`src/rtl/recv_timeout_monitor.sv`:
```
`default_nettype none
// ============================================================================
// Module   : recv_timeout_monitor
// Purpose  : UDP receive-path support block. It provides a programmable-width
//            inactivity timer and an optional post-trigger probe capture
//            buffer for readback.
//            The capture buffer is built only when RECV_MON_CAPTURE_EN is
//            defined. Otherwise cap_armed, cap_done and rd_data are tied to 0.
// Revision : 1.0 - initial release
// ============================================================================
module recv_timeout_monitor #(
  parameter int TIMER_WIDTH = 12,
  parameter int CAP_AW      = 6
) (
  input  logic                   clk,
  input  logic                   reset,
  input  logic                   timer_clear,
  input  logic                   timer_enable,
  output logic                   timer_out,
  output logic [TIMER_WIDTH-1:0] timer_count,
  input  logic                   cap_arm,
  input  logic [7:0]             probe0,
  input  logic                   probe1,
  input  logic                   probe2,
  input  logic                   probe3,
  input  logic [2:0]             probe4,
  input  logic [15:0]            probe5,
  input  logic [47:0]            probe6,
  input  logic [15:0]            probe7,
  output logic                   cap_armed,
  output logic                   cap_done,
  input  logic [CAP_AW-1:0]      rd_addr,
  output logic [93:0]            rd_data
);

  localparam logic [TIMER_WIDTH-1:0] TMR_ONE = TIMER_WIDTH'(1);

  logic [TIMER_WIDTH-1:0] count_q;
  logic                   tmo_q;

  // Timer: clear dominates enable; the terminal enabled edge wraps to zero
  // and raises a single-cycle timeout pulse.
  always_ff @(posedge clk or posedge reset) begin
    if (reset) begin
      count_q <= '0;
      tmo_q   <= 1'b0;
    end else if (timer_clear) begin
      count_q <= '0;
      tmo_q   <= 1'b0;
    end else if (timer_enable) begin
      if (&count_q) begin
        count_q <= '0;
        tmo_q   <= 1'b1;
      end else begin
        count_q <= count_q + TMR_ONE;
        tmo_q   <= 1'b0;
      end
    end else begin
      tmo_q <= 1'b0;
    end
  end

  assign timer_out   = tmo_q;
  assign timer_count = count_q;

`ifdef RECV_MON_CAPTURE_EN

  localparam int              DEPTH   = 1 << CAP_AW;
  localparam logic [CAP_AW-1:0] PTR_ONE = CAP_AW'(1);

  typedef enum logic [1:0] {
    ST_IDLE    = 2'd0,
    ST_ARMED   = 2'd1,
    ST_CAPTURE = 2'd2,
    ST_DONE    = 2'd3
  } cap_state_t;

  cap_state_t        state_q;
  logic [CAP_AW-1:0] ptr_q;
  logic              armed_q;
  logic              done_q;
  logic [93:0]       rd_data_q;
  logic [93:0]       mem_q [0:DEPTH-1];

  logic [93:0]       w_sample;
  logic              w_wr_en;

  // Packed probe sample. probe0 occupies the least-significant byte.
  assign w_sample = {probe7, probe6, probe5, probe4, probe3, probe2, probe1, probe0};

  // The trigger edge writes address 0. The pointer is 0 whenever the FSM sits
  // in ARMED, so one write port addressed by the pointer covers both cases.
  assign w_wr_en = ((state_q == ST_ARMED) && probe1) || (state_q == ST_CAPTURE);

  // Capture memory. It has no reset, and its contents are meaningful only once
  // the capture is done.
  always_ff @(posedge clk) begin
    if (w_wr_en) begin
      mem_q[ptr_q] <= w_sample;
    end
  end

  // Capture FSM. Arm requests are ignored while waiting or capturing.
  always_ff @(posedge clk or posedge reset) begin
    if (reset) begin
      state_q <= ST_IDLE;
      ptr_q   <= '0;
      armed_q <= 1'b0;
      done_q  <= 1'b0;
    end else begin
      case (state_q)
        ST_IDLE: begin
          if (cap_arm) begin
            state_q <= ST_ARMED;
            armed_q <= 1'b1;
          end
        end
        ST_ARMED: begin
          if (probe1) begin
            state_q <= ST_CAPTURE;
            ptr_q   <= PTR_ONE;
          end
        end
        ST_CAPTURE: begin
          if (&ptr_q) begin
            state_q <= ST_DONE;
            ptr_q   <= '0;
            armed_q <= 1'b0;
            done_q  <= 1'b1;
          end else begin
            ptr_q <= ptr_q + PTR_ONE;
          end
        end
        ST_DONE: begin
          if (cap_arm) begin
            state_q <= ST_ARMED;
            armed_q <= 1'b1;
            done_q  <= 1'b0;
          end
        end
        default: begin
          state_q <= ST_IDLE;
          ptr_q   <= '0;
          armed_q <= 1'b0;
          done_q  <= 1'b0;
        end
      endcase
    end
  end

  // Registered readback. Data appears one cycle after the address.
  always_ff @(posedge clk or posedge reset) begin
    if (reset) begin
      rd_data_q <= '0;
    end else begin
      rd_data_q <= mem_q[rd_addr];
    end
  end

  assign cap_armed = armed_q;
  assign cap_done  = done_q;
  assign rd_data   = rd_data_q;

`else

  // Capture is not built. Its inputs are folded into a sink so that they
  // remain visibly, and intentionally, unused.
  logic unused_cap_inputs;
  assign unused_cap_inputs = ^{cap_arm, probe0, probe1, probe2, probe3,
                               probe4, probe5, probe6, probe7, rd_addr};

  assign cap_armed = 1'b0;
  assign cap_done  = 1'b0;
  assign rd_data   = '0;

`endif

endmodule
`default_nettype wire

```
`config.mk`:
```
export PLATFORM = asap7
export DESIGN_NAME = recv_timeout_monitor
export DESIGN_NICKNAME = d
export VERILOG_FILES = /design/src/rtl/recv_timeout_monitor.sv
export SDC_FILE = /design/constraint.sdc
export NUM_CORES = 1
export LEC_CHECK = 0
export BUFFER_PORTS_ARGS = -buffer_cell BUFx2_ASAP7_75t_R
export CAP_MARGIN = 25
export CORE_UTILIZATION = 23
export CORNER = TC
export DETAILED_ROUTE_END_ITERATION = 10
export GPL_ROUTABILITY_DRIVEN = 1
export HOLD_SLACK_MARGIN = 2.0
export PLACE_DENSITY = 0.63
export SYNTH_ARGS = -nofsm -noshare
export SYNTH_HDL_FRONTEND = slang
export SYNTH_SLANG_ARGS = --single-unit
export TNS_END_PERCENT = 20
```
`constraint.sdc`:
```
# times in ps, capacitances in fF
create_clock -name clk -period 400 [get_ports clk]
set_input_delay 20 -clock clk [delete_from_list [all_inputs] [get_ports clk]]
set_output_delay 20 -clock clk [all_outputs]
set_load 2 [all_outputs]
```
==> run metrics, run 1 <==
run status=finished clean; Starting DRT DRC Count=25; Static Leak=roughly 9.4 nW; clock latency at the later pin of the worst-skew pair=41 ps; largest net degree at the start of global routing=14; drt first pass iters=2; nets@finish=311; Synth async-reset ratio=between 90% and 100%; DRT M2 WL=108 um; port buffer count=16; WL M4=about 100 um; CP Launch Type=flip-flop; VDD IR max=0.000758 V; fin crit period=258 ps; CTS Buffer Depth=2; Initial Util=between 20% and 30%; total gr overflow=0; total power=around 0.065 mW; Setup TNS=0 ps; final setup violation count=0; Max Clock Freq=3870 MHz; Yosys top cell area share=roughly two fifths; vias per cell=4.03; share of layout cells above drive strength 1=17.6%; WL per Instance=1.28 um; first-pass GRT wire length=505 um; measured slew at the worst slew-check pin=111 ps; Synth area leader=BUFx2; worst hold path class=primary input to flip-flop; Fill cells=between 300 and 400; slew margin rel.=65.3%; die height=10.7 um; clk sinks=13; Reg area=4.93 um^2; Final Hold Violating Endpoints=0; drt drc=0; DIE AREA=about 110 um^2; Power Density=3500 nW/um^2; Worst Path Arrival=282 ps; root buffer cell=BUFx2; IO Pins=214; CTS tree=done; total CTS buffers=3; Main synth FF type=DFFASRHQNx1; Seq/Total Area, Yosys=roughly 28%; largest cells by area after synthesis=BUFx2 (40%), DFFASRHQNx1 (28%), INVx1 (4.3%); Crit. End Element=flip-flop; crit-path max FO=6; post-route clock period utilization=between 60 and 70%; post-CTS sizing=0; vias in the first global route=1130; Synth cell types=23; Area Overhead vs Synth=5.77%; Die X-Extent=~11 um; via count=1077; # rows=31; path type of the worst setup path=flip-flop to flip-flop; GRT Overall Usage=3.49%; Syn Area/Cell=0.101 um^2; M3 WL=around 100 um; Gate Count Post-Synth=173; Yosys warning count=1; unrepaired setup endpoints after global routing=false; max_cap viols=0; DP Wirelength=300 um; Reg clk slew, reported paths=23 ps; # Post-CTS Setup Buffers=0; Post-Syn Area=17.5 um^2; multi-input logic area=4.61 um^2; CP required=424 ps; antenna viol nets, final=0; Seq cells post-synth=13; Layout Skew=between 2 and 3 ps; H-tree levels=1; Max Slew Vio Count=0; placeable core area=72.3 um^2; Diodes inserted=0; gpl congestion=between 0.5 and 0.6; WL final=341 um
[cells in the mapped netlist (all sizes together) (2+ instances only)]
cell / number
BUF: 97
INV: 17
DFFASRHQN: 13
AND3: 6
NOR2: 5
OA21: 5
OR3: 5
OR4: 4
NAND2: 3
AND2: 2
AND5: 2
AO21: 2
OA211: 2
OAI21: 2
XNOR2: 2
[cell type report]
type | count | area share [%]
flip-flops and latches | 13 | 26.7
inverters | 17 | 4.03
repair buffers | 18 | 7.11
clock buffers | 4 | 1.58
well taps | 62 | 9.79
tie cells | 109 | 25.8
multi-input cells | 44 | 25.0
[sequential cells by signal (all words and copies together), names as in the netlist]
| name | count |
|---|---|
| timer_count | 12 |
| timer_out | 1 |
[through the flow]
| stage | area [um^2] | utilization, % | instances | worst slack (ps) | hold WS (ps) |
|---|---|---|---|---|---|
| floorplan | 22.1 | - | 280 | 155 | 16.6 |
| global route | 18.5 | 25.5 | 267 | 137 | 7.43 |
| finish | 18.5 | 25.5 | 267 | 142 | 7.39 |
| global placement | 18.0 | 24.9 | 261 | 146 | 40.8 |
| CTS | 18.5 | 25.5 | 267 | 142 | 7.05 |
| detailed placement | 18.0 | 24.9 | 261 | 144 | 40.7 |
[metal layers]
| metal | share of wire, % | up-vias | global-route usage (%) |
|---|---|---|---|
| M5 | 8.2 | 0 | 1.46 |
| M3 | 30 | 129 | 4.67 |
| M7 | 0 | - | 0 |
| M4 | 30 | 32 | 5.16 |
| M1 | - | 401 | - |
| M2 | 32 | 515 | 6.48 |
| M6 | 0 | 0 | 0 |
[worst max-delay path, cell delays in order (launching register included)]
cell and delay, ps:
DFFASRHQNx1 83, OR3x1 43, OR5x1 54, OR4x1 47, NAND2x2 12
[layout by cell type (no fill, tap or decap), drive strengths merged]
cell type	netlist	routed
NOR3	1	1
AND5	2	2
OR2	1	1
AND2	2	2
OA211	2	2
INV	17	17
BUF	97	22
OAI21	2	2
AO31	1	1
DFFASRHQN	13	13
NAND2	3	3
OR5	1	1
XNOR2	2	2
OR3	5	5
NOR2	5	5
AND3	6	6
OA21	5	5
TIEHI	1	13
TIELO	1	96
OR4	4	4
AO21	2	2
[power breakdown]
| part | switching (mW) | internal [mW] | leakage (nW) |
|---|---|---|---|
| logic | 0.0168 | 0.00281 | 7.28 |
| registers | 0.000702 | 0.0221 | 1.85 |
| clock network | 0.0121 | 0.0101 | 0.273 |
| total | 0.0296 | 0.0351 | 9.40 |
[repair_timing]
| action | in CTS | in global routing |
|---|---|---|
| hold endpoints to repair | 14 | 0 |
| endpoints found under the setup margin | 0 | 0 |
| hold buffers | 2 | 0 |
[kinds of logic (layout without fill, tap and decap cells)]
group                  after synthesis  after routing  share of synthesized area (%)
AO/OA/AOI/OAI                       12             12                           7.94
XOR/XNOR                             2              2                           1.84
buffers and inverters              114             39                           44.9
flip-flops                          13             13                           28.2
other                                2            109                          0.501
AND/OR/NAND/NOR                     30             30                           16.6
[path summary, 6_finish.rpt]
path | slack, ps | from | cells past startpoint | endpoint
max | 142 | timer_count[6]$_DFFE_PP0P_ | 4 | timer_count[11]$_DFFE_PP0P_
min | 7 | timer_clear | 3 | timer_count[7]$_DFFE_PP0P_
max reg2reg | 142 | timer_count[6]$_DFFE_PP0P_ | 4 | timer_count[11]$_DFFE_PP0P_
min reg2reg | 77 | timer_count[3]$_DFFE_PP0P_ | 2 | timer_count[3]$_DFFE_PP0P_
max in group asynchronous | 358 | reset | 3 | timer_count[8]$_DFFE_PP0P_
min in group asynchronous | 17 | reset | 3 | timer_count[10]$_DFFE_PP0P_
Power figures use the tool's default switching activity.
==> run 2, diff against run 1 <==
--- a/config.mk
+++ b/config.mk
@@ -12,7 +12,7 @@
 export DETAILED_ROUTE_END_ITERATION = 10
 export GPL_ROUTABILITY_DRIVEN = 1
 export HOLD_SLACK_MARGIN = 2.0
-export PLACE_DENSITY = 0.63
+export PLACE_DENSITY = 0.66
 export SYNTH_ARGS = -nofsm -noshare
 export SYNTH_HDL_FRONTEND = slang
 export SYNTH_SLANG_ARGS = --single-unit
==> constraint.sdc (replaced) <==
# times in ps, capacitances in fF
create_clock -name clk -period 221 [get_ports clk]
set_input_delay 11.05 -clock clk [delete_from_list [all_inputs] [get_ports clk]]
set_output_delay 11.05 -clock clk [all_outputs]
set_load 2 [all_outputs]
==> run 2 against run 1 <==
The run now ends with setup timing unresolved; clock skew is 0.19 ps lower; critical path depth stayed put; via count is 8.5% higher; sequential power is 78% higher; critical endpoint unchanged; sequential cell count stayed put; design area is 12% higher.
==> run metrics, run 2 (synthesis gave the netlist of run 1 again) <==
run status=finished with violations; failing checks=setup timing; GRT Max-Usage Layer=M2; Crit. End Element=flip-flop; fin util=28.7% (+3.2 points); root buffer cell=BUFx2; gpl congestion=0.505 (+0.70%); Area Overhead vs Synth=19.0%; final setup violation count=2 (+2); measured slew at the worst slew-check pin=111 ps (-0.428 ps); CP required=246 ps (-178 ps); dpl cell area=19.7 um^2 (+9.1%); cells on worst reg2reg path=4 (unchanged); setup slack, reg-to-reg=-8 ps (-149 ps); WL per Instance=1.22 um (-4.2%); Layout Skew=2.35 ps (-0.191 ps); H-tree levels=1 (unchanged); drt drc=0 (unchanged); Max Slew Vio Count=0 (unchanged); die height=10.7 um (unchanged); nets@finish=334 (+7.4%); Final Hold Violating Endpoints=0 (unchanged); clock latency at the later pin of the worst-skew pair=41 ps (about the same); Reg clk slew, reported paths=24 ps (about the same); drt first pass iters=2 (unchanged); fin crit period=229 ps (-29.5 ps); Starting DRT DRC Count=11 (-56%); GR Util M4=4.47% (-0.69 points); Crit Reg-Reg Startpoint=timer_count[4]$_DFFE_PP0P_; IO Pins=214 (unchanged); clk sinks=13 (unchanged); CTS Buffer Depth=2 (unchanged); Diodes inserted=0 (unchanged); via count=1169 (+8.5%); post-route clock period utilization=103% (+39 points); WL final=355 um (+4.1%); final instance area=20.8 um^2 (+12%); GR Util M2=6.23% (-0.25 points); CP Launch Type=flip-flop; total gr overflow=0 (unchanged); vias in the first global route=1258 (+11%); Worst Path Arrival=254 ps (-29 ps); r2r endpoint=timer_count[11]$_DFFE_PP0P_; DP Wirelength=315 um (+5.0%); # rows=31 (unchanged); worst hold path class=primary input to asynchronous set/reset pin; slew margin rel.=65.4% (+0.13 points); M3 global-route usage=5.17% (+0.50 points); crit-path max FO=4 (-2); Max Clock Freq=4370 MHz (+13%); unrepaired setup endpoints after global routing=true; Worst Setup Slack, final=-7.62 ps (-149 ps); antenna viol nets, final=0 (unchanged); most frequent cells in the layout=TIELOx1 (96), BUFx2 (23), BUFx3 (21), INVx1 (17); vias per cell=4.03 (about the same); total CTS buffers=3 (unchanged); Power Density=5780 nW/um^2 (+65%); DIE AREA=115 um^2 (unchanged); commonest non-fill, non-tap cell in the layout=TIELOx1; Static Leak=14.3 nW (+52%); Die X-Extent=10.7 um (unchanged); share of layout cells above drive strength 1=27.2% (+9.6 points); VDD IR max=0.00143 V (+89%); Initial Util=24.1% (unchanged); placeable core area=72.3 um^2 (unchanged); largest net degree at the start of global routing=14 (unchanged); max FFs per register=12 (unchanged); GRT Overall Usage=3.57% (+0.083 points); first-pass GRT wire length=519 um (+2.8%); port buffer count=16 (unchanged); max_cap viols=0 (unchanged); path type of the worst setup path=flip-flop to flip-flop; CTS tree=done
-- run 2: cell count changes in the layout (fill, tap and decap cells not counted), sizes merged --
cell  change
BUF      +23
-- run 2: final cells by class --
class                   instances  area, um^2
well taps                      62        1.81
multi-input cells              44        4.86
inverters                      17       0.744
fillers                       359        51.6
repair buffers                 41        3.37
flip-flops and latches         13        4.93
clock buffers                   4       0.292
tie cells                     109        4.77
-- run 2: worst max-delay path by stage --
stage | from | endpoint | slack, ps | depth (start not counted)
after CTS | timer_count[1]$_DFFE_PP0P_ | timer_count[11]$_DFFE_PP0P_ | -9 | 4
final | timer_count[4]$_DFFE_PP0P_ | timer_count[11]$_DFFE_PP0P_ | -8 | 4
after detailed placement | timer_count[4]$_DFFE_PP0P_ | timer_count[8]$_DFFE_PP0P_ | -12 | 5
after global routing | timer_count[4]$_DFFE_PP0P_ | timer_count[11]$_DFFE_PP0P_ | -11 | 4
after floorplan | timer_count[0]$_DFFE_PP0P_ | timer_count[11]$_DFFE_PP0P_ | -20 | 5
after global placement | timer_count[4]$_DFFE_PP0P_ | timer_count[8]$_DFFE_PP0P_ | -10 | 5
-- run 2: power by group --
part	switching (mW)	internal (mW)	total, mW
combinational	0.0320	0.00672	0.0387
clock	0.0223	0.0184	0.0407
sequential	0.000632	0.0400	0.0406
-- run 2: worst max-delay path, cell delays in order, from the launching register on --
cell	delay, ps
DFFASRHQNx1	73
OR3x1	38
OR5x1	44
OR4x1	45
NAND2x2	12
-- run 2: stage by stage --
step	std cells	total power, mW	setup TNS [ps]	hold WS, ps	setup WS [ps]
after floorplan	280	0.101	-30.8	7.66	-19.8
after global placement	279	0.0775	-54.9	32.2	-9.61
after detailed placement	279	0.0775	-73.7	32.2	-12.5
after CTS	288	0.119	-15.6	7.93	-8.90
after global routing	290	0.126	-35.8	9.89	-11.4
final	290	0.120	-10.8	8.01	-7.62
-- run 2: what timing repair did --
item | in CTS | in global routing
setup buffers | 2 | 2
pin swaps | 4 | 6
setup endpoints to repair | 8 | 7
hold buffers | 3 | 0
gates resized for setup | 3 | 0
hold endpoints to repair | 15 | 0
-- run 2: metal layers --
layer / share of wire (%) / wire length (um) / up-vias
M7: 0 / 0 / -
M1: - / - / 447
M3: 31 / 109 / 138
M5: 9.3 / 33 / 0
M4: 28 / 101 / 30
M2: 31 / 111 / 554
M6: 0 / 0 / 0
==> run 3, diff against run 2 <==
--- a/config.mk
+++ b/config.mk
@@ -5,6 +5,7 @@
 export SDC_FILE = /design/constraint.sdc
 export NUM_CORES = 1
 export LEC_CHECK = 0
+export ABC_AREA = 0
 export BUFFER_PORTS_ARGS = -buffer_cell BUFx2_ASAP7_75t_R
 export CAP_MARGIN = 25
 export CORE_UTILIZATION = 23
@@ -12,7 +13,7 @@
 export DETAILED_ROUTE_END_ITERATION = 10
 export GPL_ROUTABILITY_DRIVEN = 1
 export HOLD_SLACK_MARGIN = 2.0
-export PLACE_DENSITY = 0.66
+export PLACE_DENSITY_LB_ADDON = 0.2
 export SYNTH_ARGS = -nofsm -noshare
 export SYNTH_HDL_FRONTEND = slang
 export SYNTH_SLANG_ARGS = --single-unit
==> run 3 against run 2 <==
Cell count fell by 1.7%; highest routed layer unchanged; design area shrank 2.5%; sequential power is essentially flat; setup slack gained 2.0 ps; largest cell class unchanged; die area stayed put; first-iteration DRC count grew 91%; the run still ends with setup timing unresolved; global-route usage up 0.19 points; core utilization is 0.71 points lower; critical endpoint unchanged.
==> run metrics, run 3 (synthesis gave the netlist of run 1 again) <==
H-tree levels=1 (unchanged); switch share=45.9% (+0.15 points); vias per cell=4.15 (+2.9%); max FFs per register=12 (unchanged); final setup violation count=3 (+1); Diodes inserted=0 (unchanged); nets@finish=329 (-1.5%); final cell count without fillers=285 (-1.7%); VDD IR max=0.00127 V (-11%); Power Density=5950 nW/um^2 (+2.8%); Worst Path Arrival=255 ps (about the same); via count=1182 (+1.1%); drt drc=0 (unchanged); vias in the first global route=1254 (-0.32%); IO Pins=214 (unchanged); Max Slew Vio Count=0 (unchanged); Die X-Extent=10.7 um (unchanged); crit-path max FO=4 (unchanged); CTS tree=done; Worst Setup Slack, final=-5.59 ps (+2.03 ps); DIE AREA=115 um^2 (unchanged); WL final=367 um (+3.4%); first-pass GRT wire length=553 um (+6.6%); final hold slack=7.76 ps (-0.254 ps); gpl congestion=0.540 (+7.0%); die height=10.7 um (unchanged); clock latency at the later pin of the worst-skew pair=42 ps (about the same); Internal Dissipation=0.0651 mW (about the same); clk sinks=13 (unchanged); Reg clk slew, reported paths=25 ps (about the same); commonest non-fill, non-tap cell in the layout=TIELOx1; drt first pass iters=2 (unchanged); power share of the combinational group=32.2% (about the same); Clk network pwr share=34.1% (+0.2 points); sequential power share=33.7% (about the same); unrepaired setup endpoints after global routing=true; # rows=31 (unchanged); slew margin rel.=65.0% (-0.42 points); Final Hold Violating Endpoints=0 (unchanged); path type of the worst setup path=flip-flop to flip-flop; largest net degree at the start of global routing=14 (unchanged); max_cap viols=0 (unchanged); Net Sw Power=0.0553 mW (+0.64%); CP Launch Type=flip-flop; worst hold path class=primary input to asynchronous set/reset pin; GRT Overall Usage=3.76% (+0.19 points); CP required=249 ps (+3 ps); total gr overflow=0 (unchanged); port buffer count=16 (unchanged); placeable core area=72.3 um^2 (unchanged); Starting DRT DRC Count=21 (+10); root buffer cell=BUFx2; antenna viol nets, final=0 (unchanged); post-place setup slack=-11.9 ps (+0.586 ps); DP Wirelength=325 um (+3.0%); most frequent cells in the layout=TIELOx1 (96), BUFx2 (23), INVx1 (17), BUFx3 (17); Crit. End Element=flip-flop; share of layout cells above drive strength 1=25.1% (-2.1 points); total CTS buffers=3 (unchanged); WL per Instance=1.29 um (+5.2%); fin crit period=227 ps (-2.03 ps); failing checks=setup timing; Max Clock Freq=4410 MHz (+0.90%); Static Leak=13.0 nW (-9.1%); run status=finished with violations; Layout Skew=3.19 ps (+0.836 ps); CTS Buffer Depth=2 (unchanged); post-route clock period utilization=103% (-0.92 points); Area Overhead vs Synth=16.0%; Initial Util=24.1% (unchanged); measured slew at the worst slew-check pin=112 ps (+1.35 ps); dpl cells=277 (-0.72%)
-- run 3: changes by cell type in the layout (fill, tap and decap cells not counted) --
| cell | change |
|---|---|
| BUFx3 | -4 |
| BUFx6f | -1 |
| OR4x1 | +1 |
| OR4x2 | -1 |
-- run 3: routing by layer --
layer  wire (um)  track usage, %  vias to the layer above
M6             0               0                        0
M3           107            5.31                      148
M5            27            1.50                        0
M1             -               -                      437
M7             0               0                        -
M2           122            7.41                      570
M4           109            4.83                       27
-- run 3: power groups by stage --
| stage | Combinational, mW | Sequential, mW | Clock, mW |
|---|---|---|---|
| 5_1_grt | 0.0418 | 0.0406 | 0.0450 |
| 4_1_cts | 0.0368 | 0.0405 | 0.0427 |
| 6_report | 0.0388 | 0.0405 | 0.0411 |
| 3_3_place_gp | 0.0359 | 0.0419 | 0 |
| 2_1_floorplan | 0.0582 | 0.0424 | 0 |
| 3_5_place_dp | 0.0358 | 0.0418 | 0 |
-- run 3: worst max-delay path, stage by stage (launching register included) --
cell	delay, ps
DFFASRHQNx1	72
OR3x1	40
OR5x1	45
OR4x1	42
NAND2x2	12
-- run 3: per-stage QoR --
| step | setup TNS [ps] | power (mW) | utilization, % | instance area [um^2] |
|---|---|---|---|---|
| floorplan | -30.8 | 0.101 | - | 22.1 |
| global placement | -55.3 | 0.0777 | 26.9 | 19.4 |
| detailed placement | -60.4 | 0.0776 | 26.9 | 19.4 |
| CTS | -14.4 | 0.120 | 27.9 | 20.2 |
| global route | -31.2 | 0.127 | 28.0 | 20.3 |
| finish | -7.86 | 0.120 | 28.0 | 20.3 |
-- run 3: what timing repair did --
| item | CTS | global route |
|---|---|---|
| pin swaps | 8 | 3 |
| hold endpoints to repair | 15 | 0 |
| gates resized for setup | 1 | 1 |
| setup buffers | 1 | 0 |
| setup endpoints to repair | 8 | 7 |
| hold buffers | 3 | 0 |
-- run 3: final timing paths --
kind | depth (start not counted) | from | slack (ps) | end
max in group asynchronous | 3 | reset | 189 | timer_count[4]$_DFFE_PP0P_
min reg2reg | 3 | timer_count[11]$_DFFE_PP0P_ | 80 | timer_count[11]$_DFFE_PP0P_
max reg2reg | 4 | timer_count[4]$_DFFE_PP0P_ | -6 | timer_count[11]$_DFFE_PP0P_
max | 4 | timer_count[4]$_DFFE_PP0P_ | -6 | timer_count[11]$_DFFE_PP0P_
min in group clk | 3 | timer_enable | 12 | timer_count[2]$_DFFE_PP0P_
min | 3 | reset | 8 | timer_count[3]$_DFFE_PP0P_
-- run 3: final cells by class --
cell class	count	area, um^2
fill	369	52.1
sequential	13	4.93
multi-input combinational	44	4.84
tie	109	4.77
timing repair buffer	36	2.87
tap	62	1.81
inverter	17	0.744
clock buffer	4	0.292
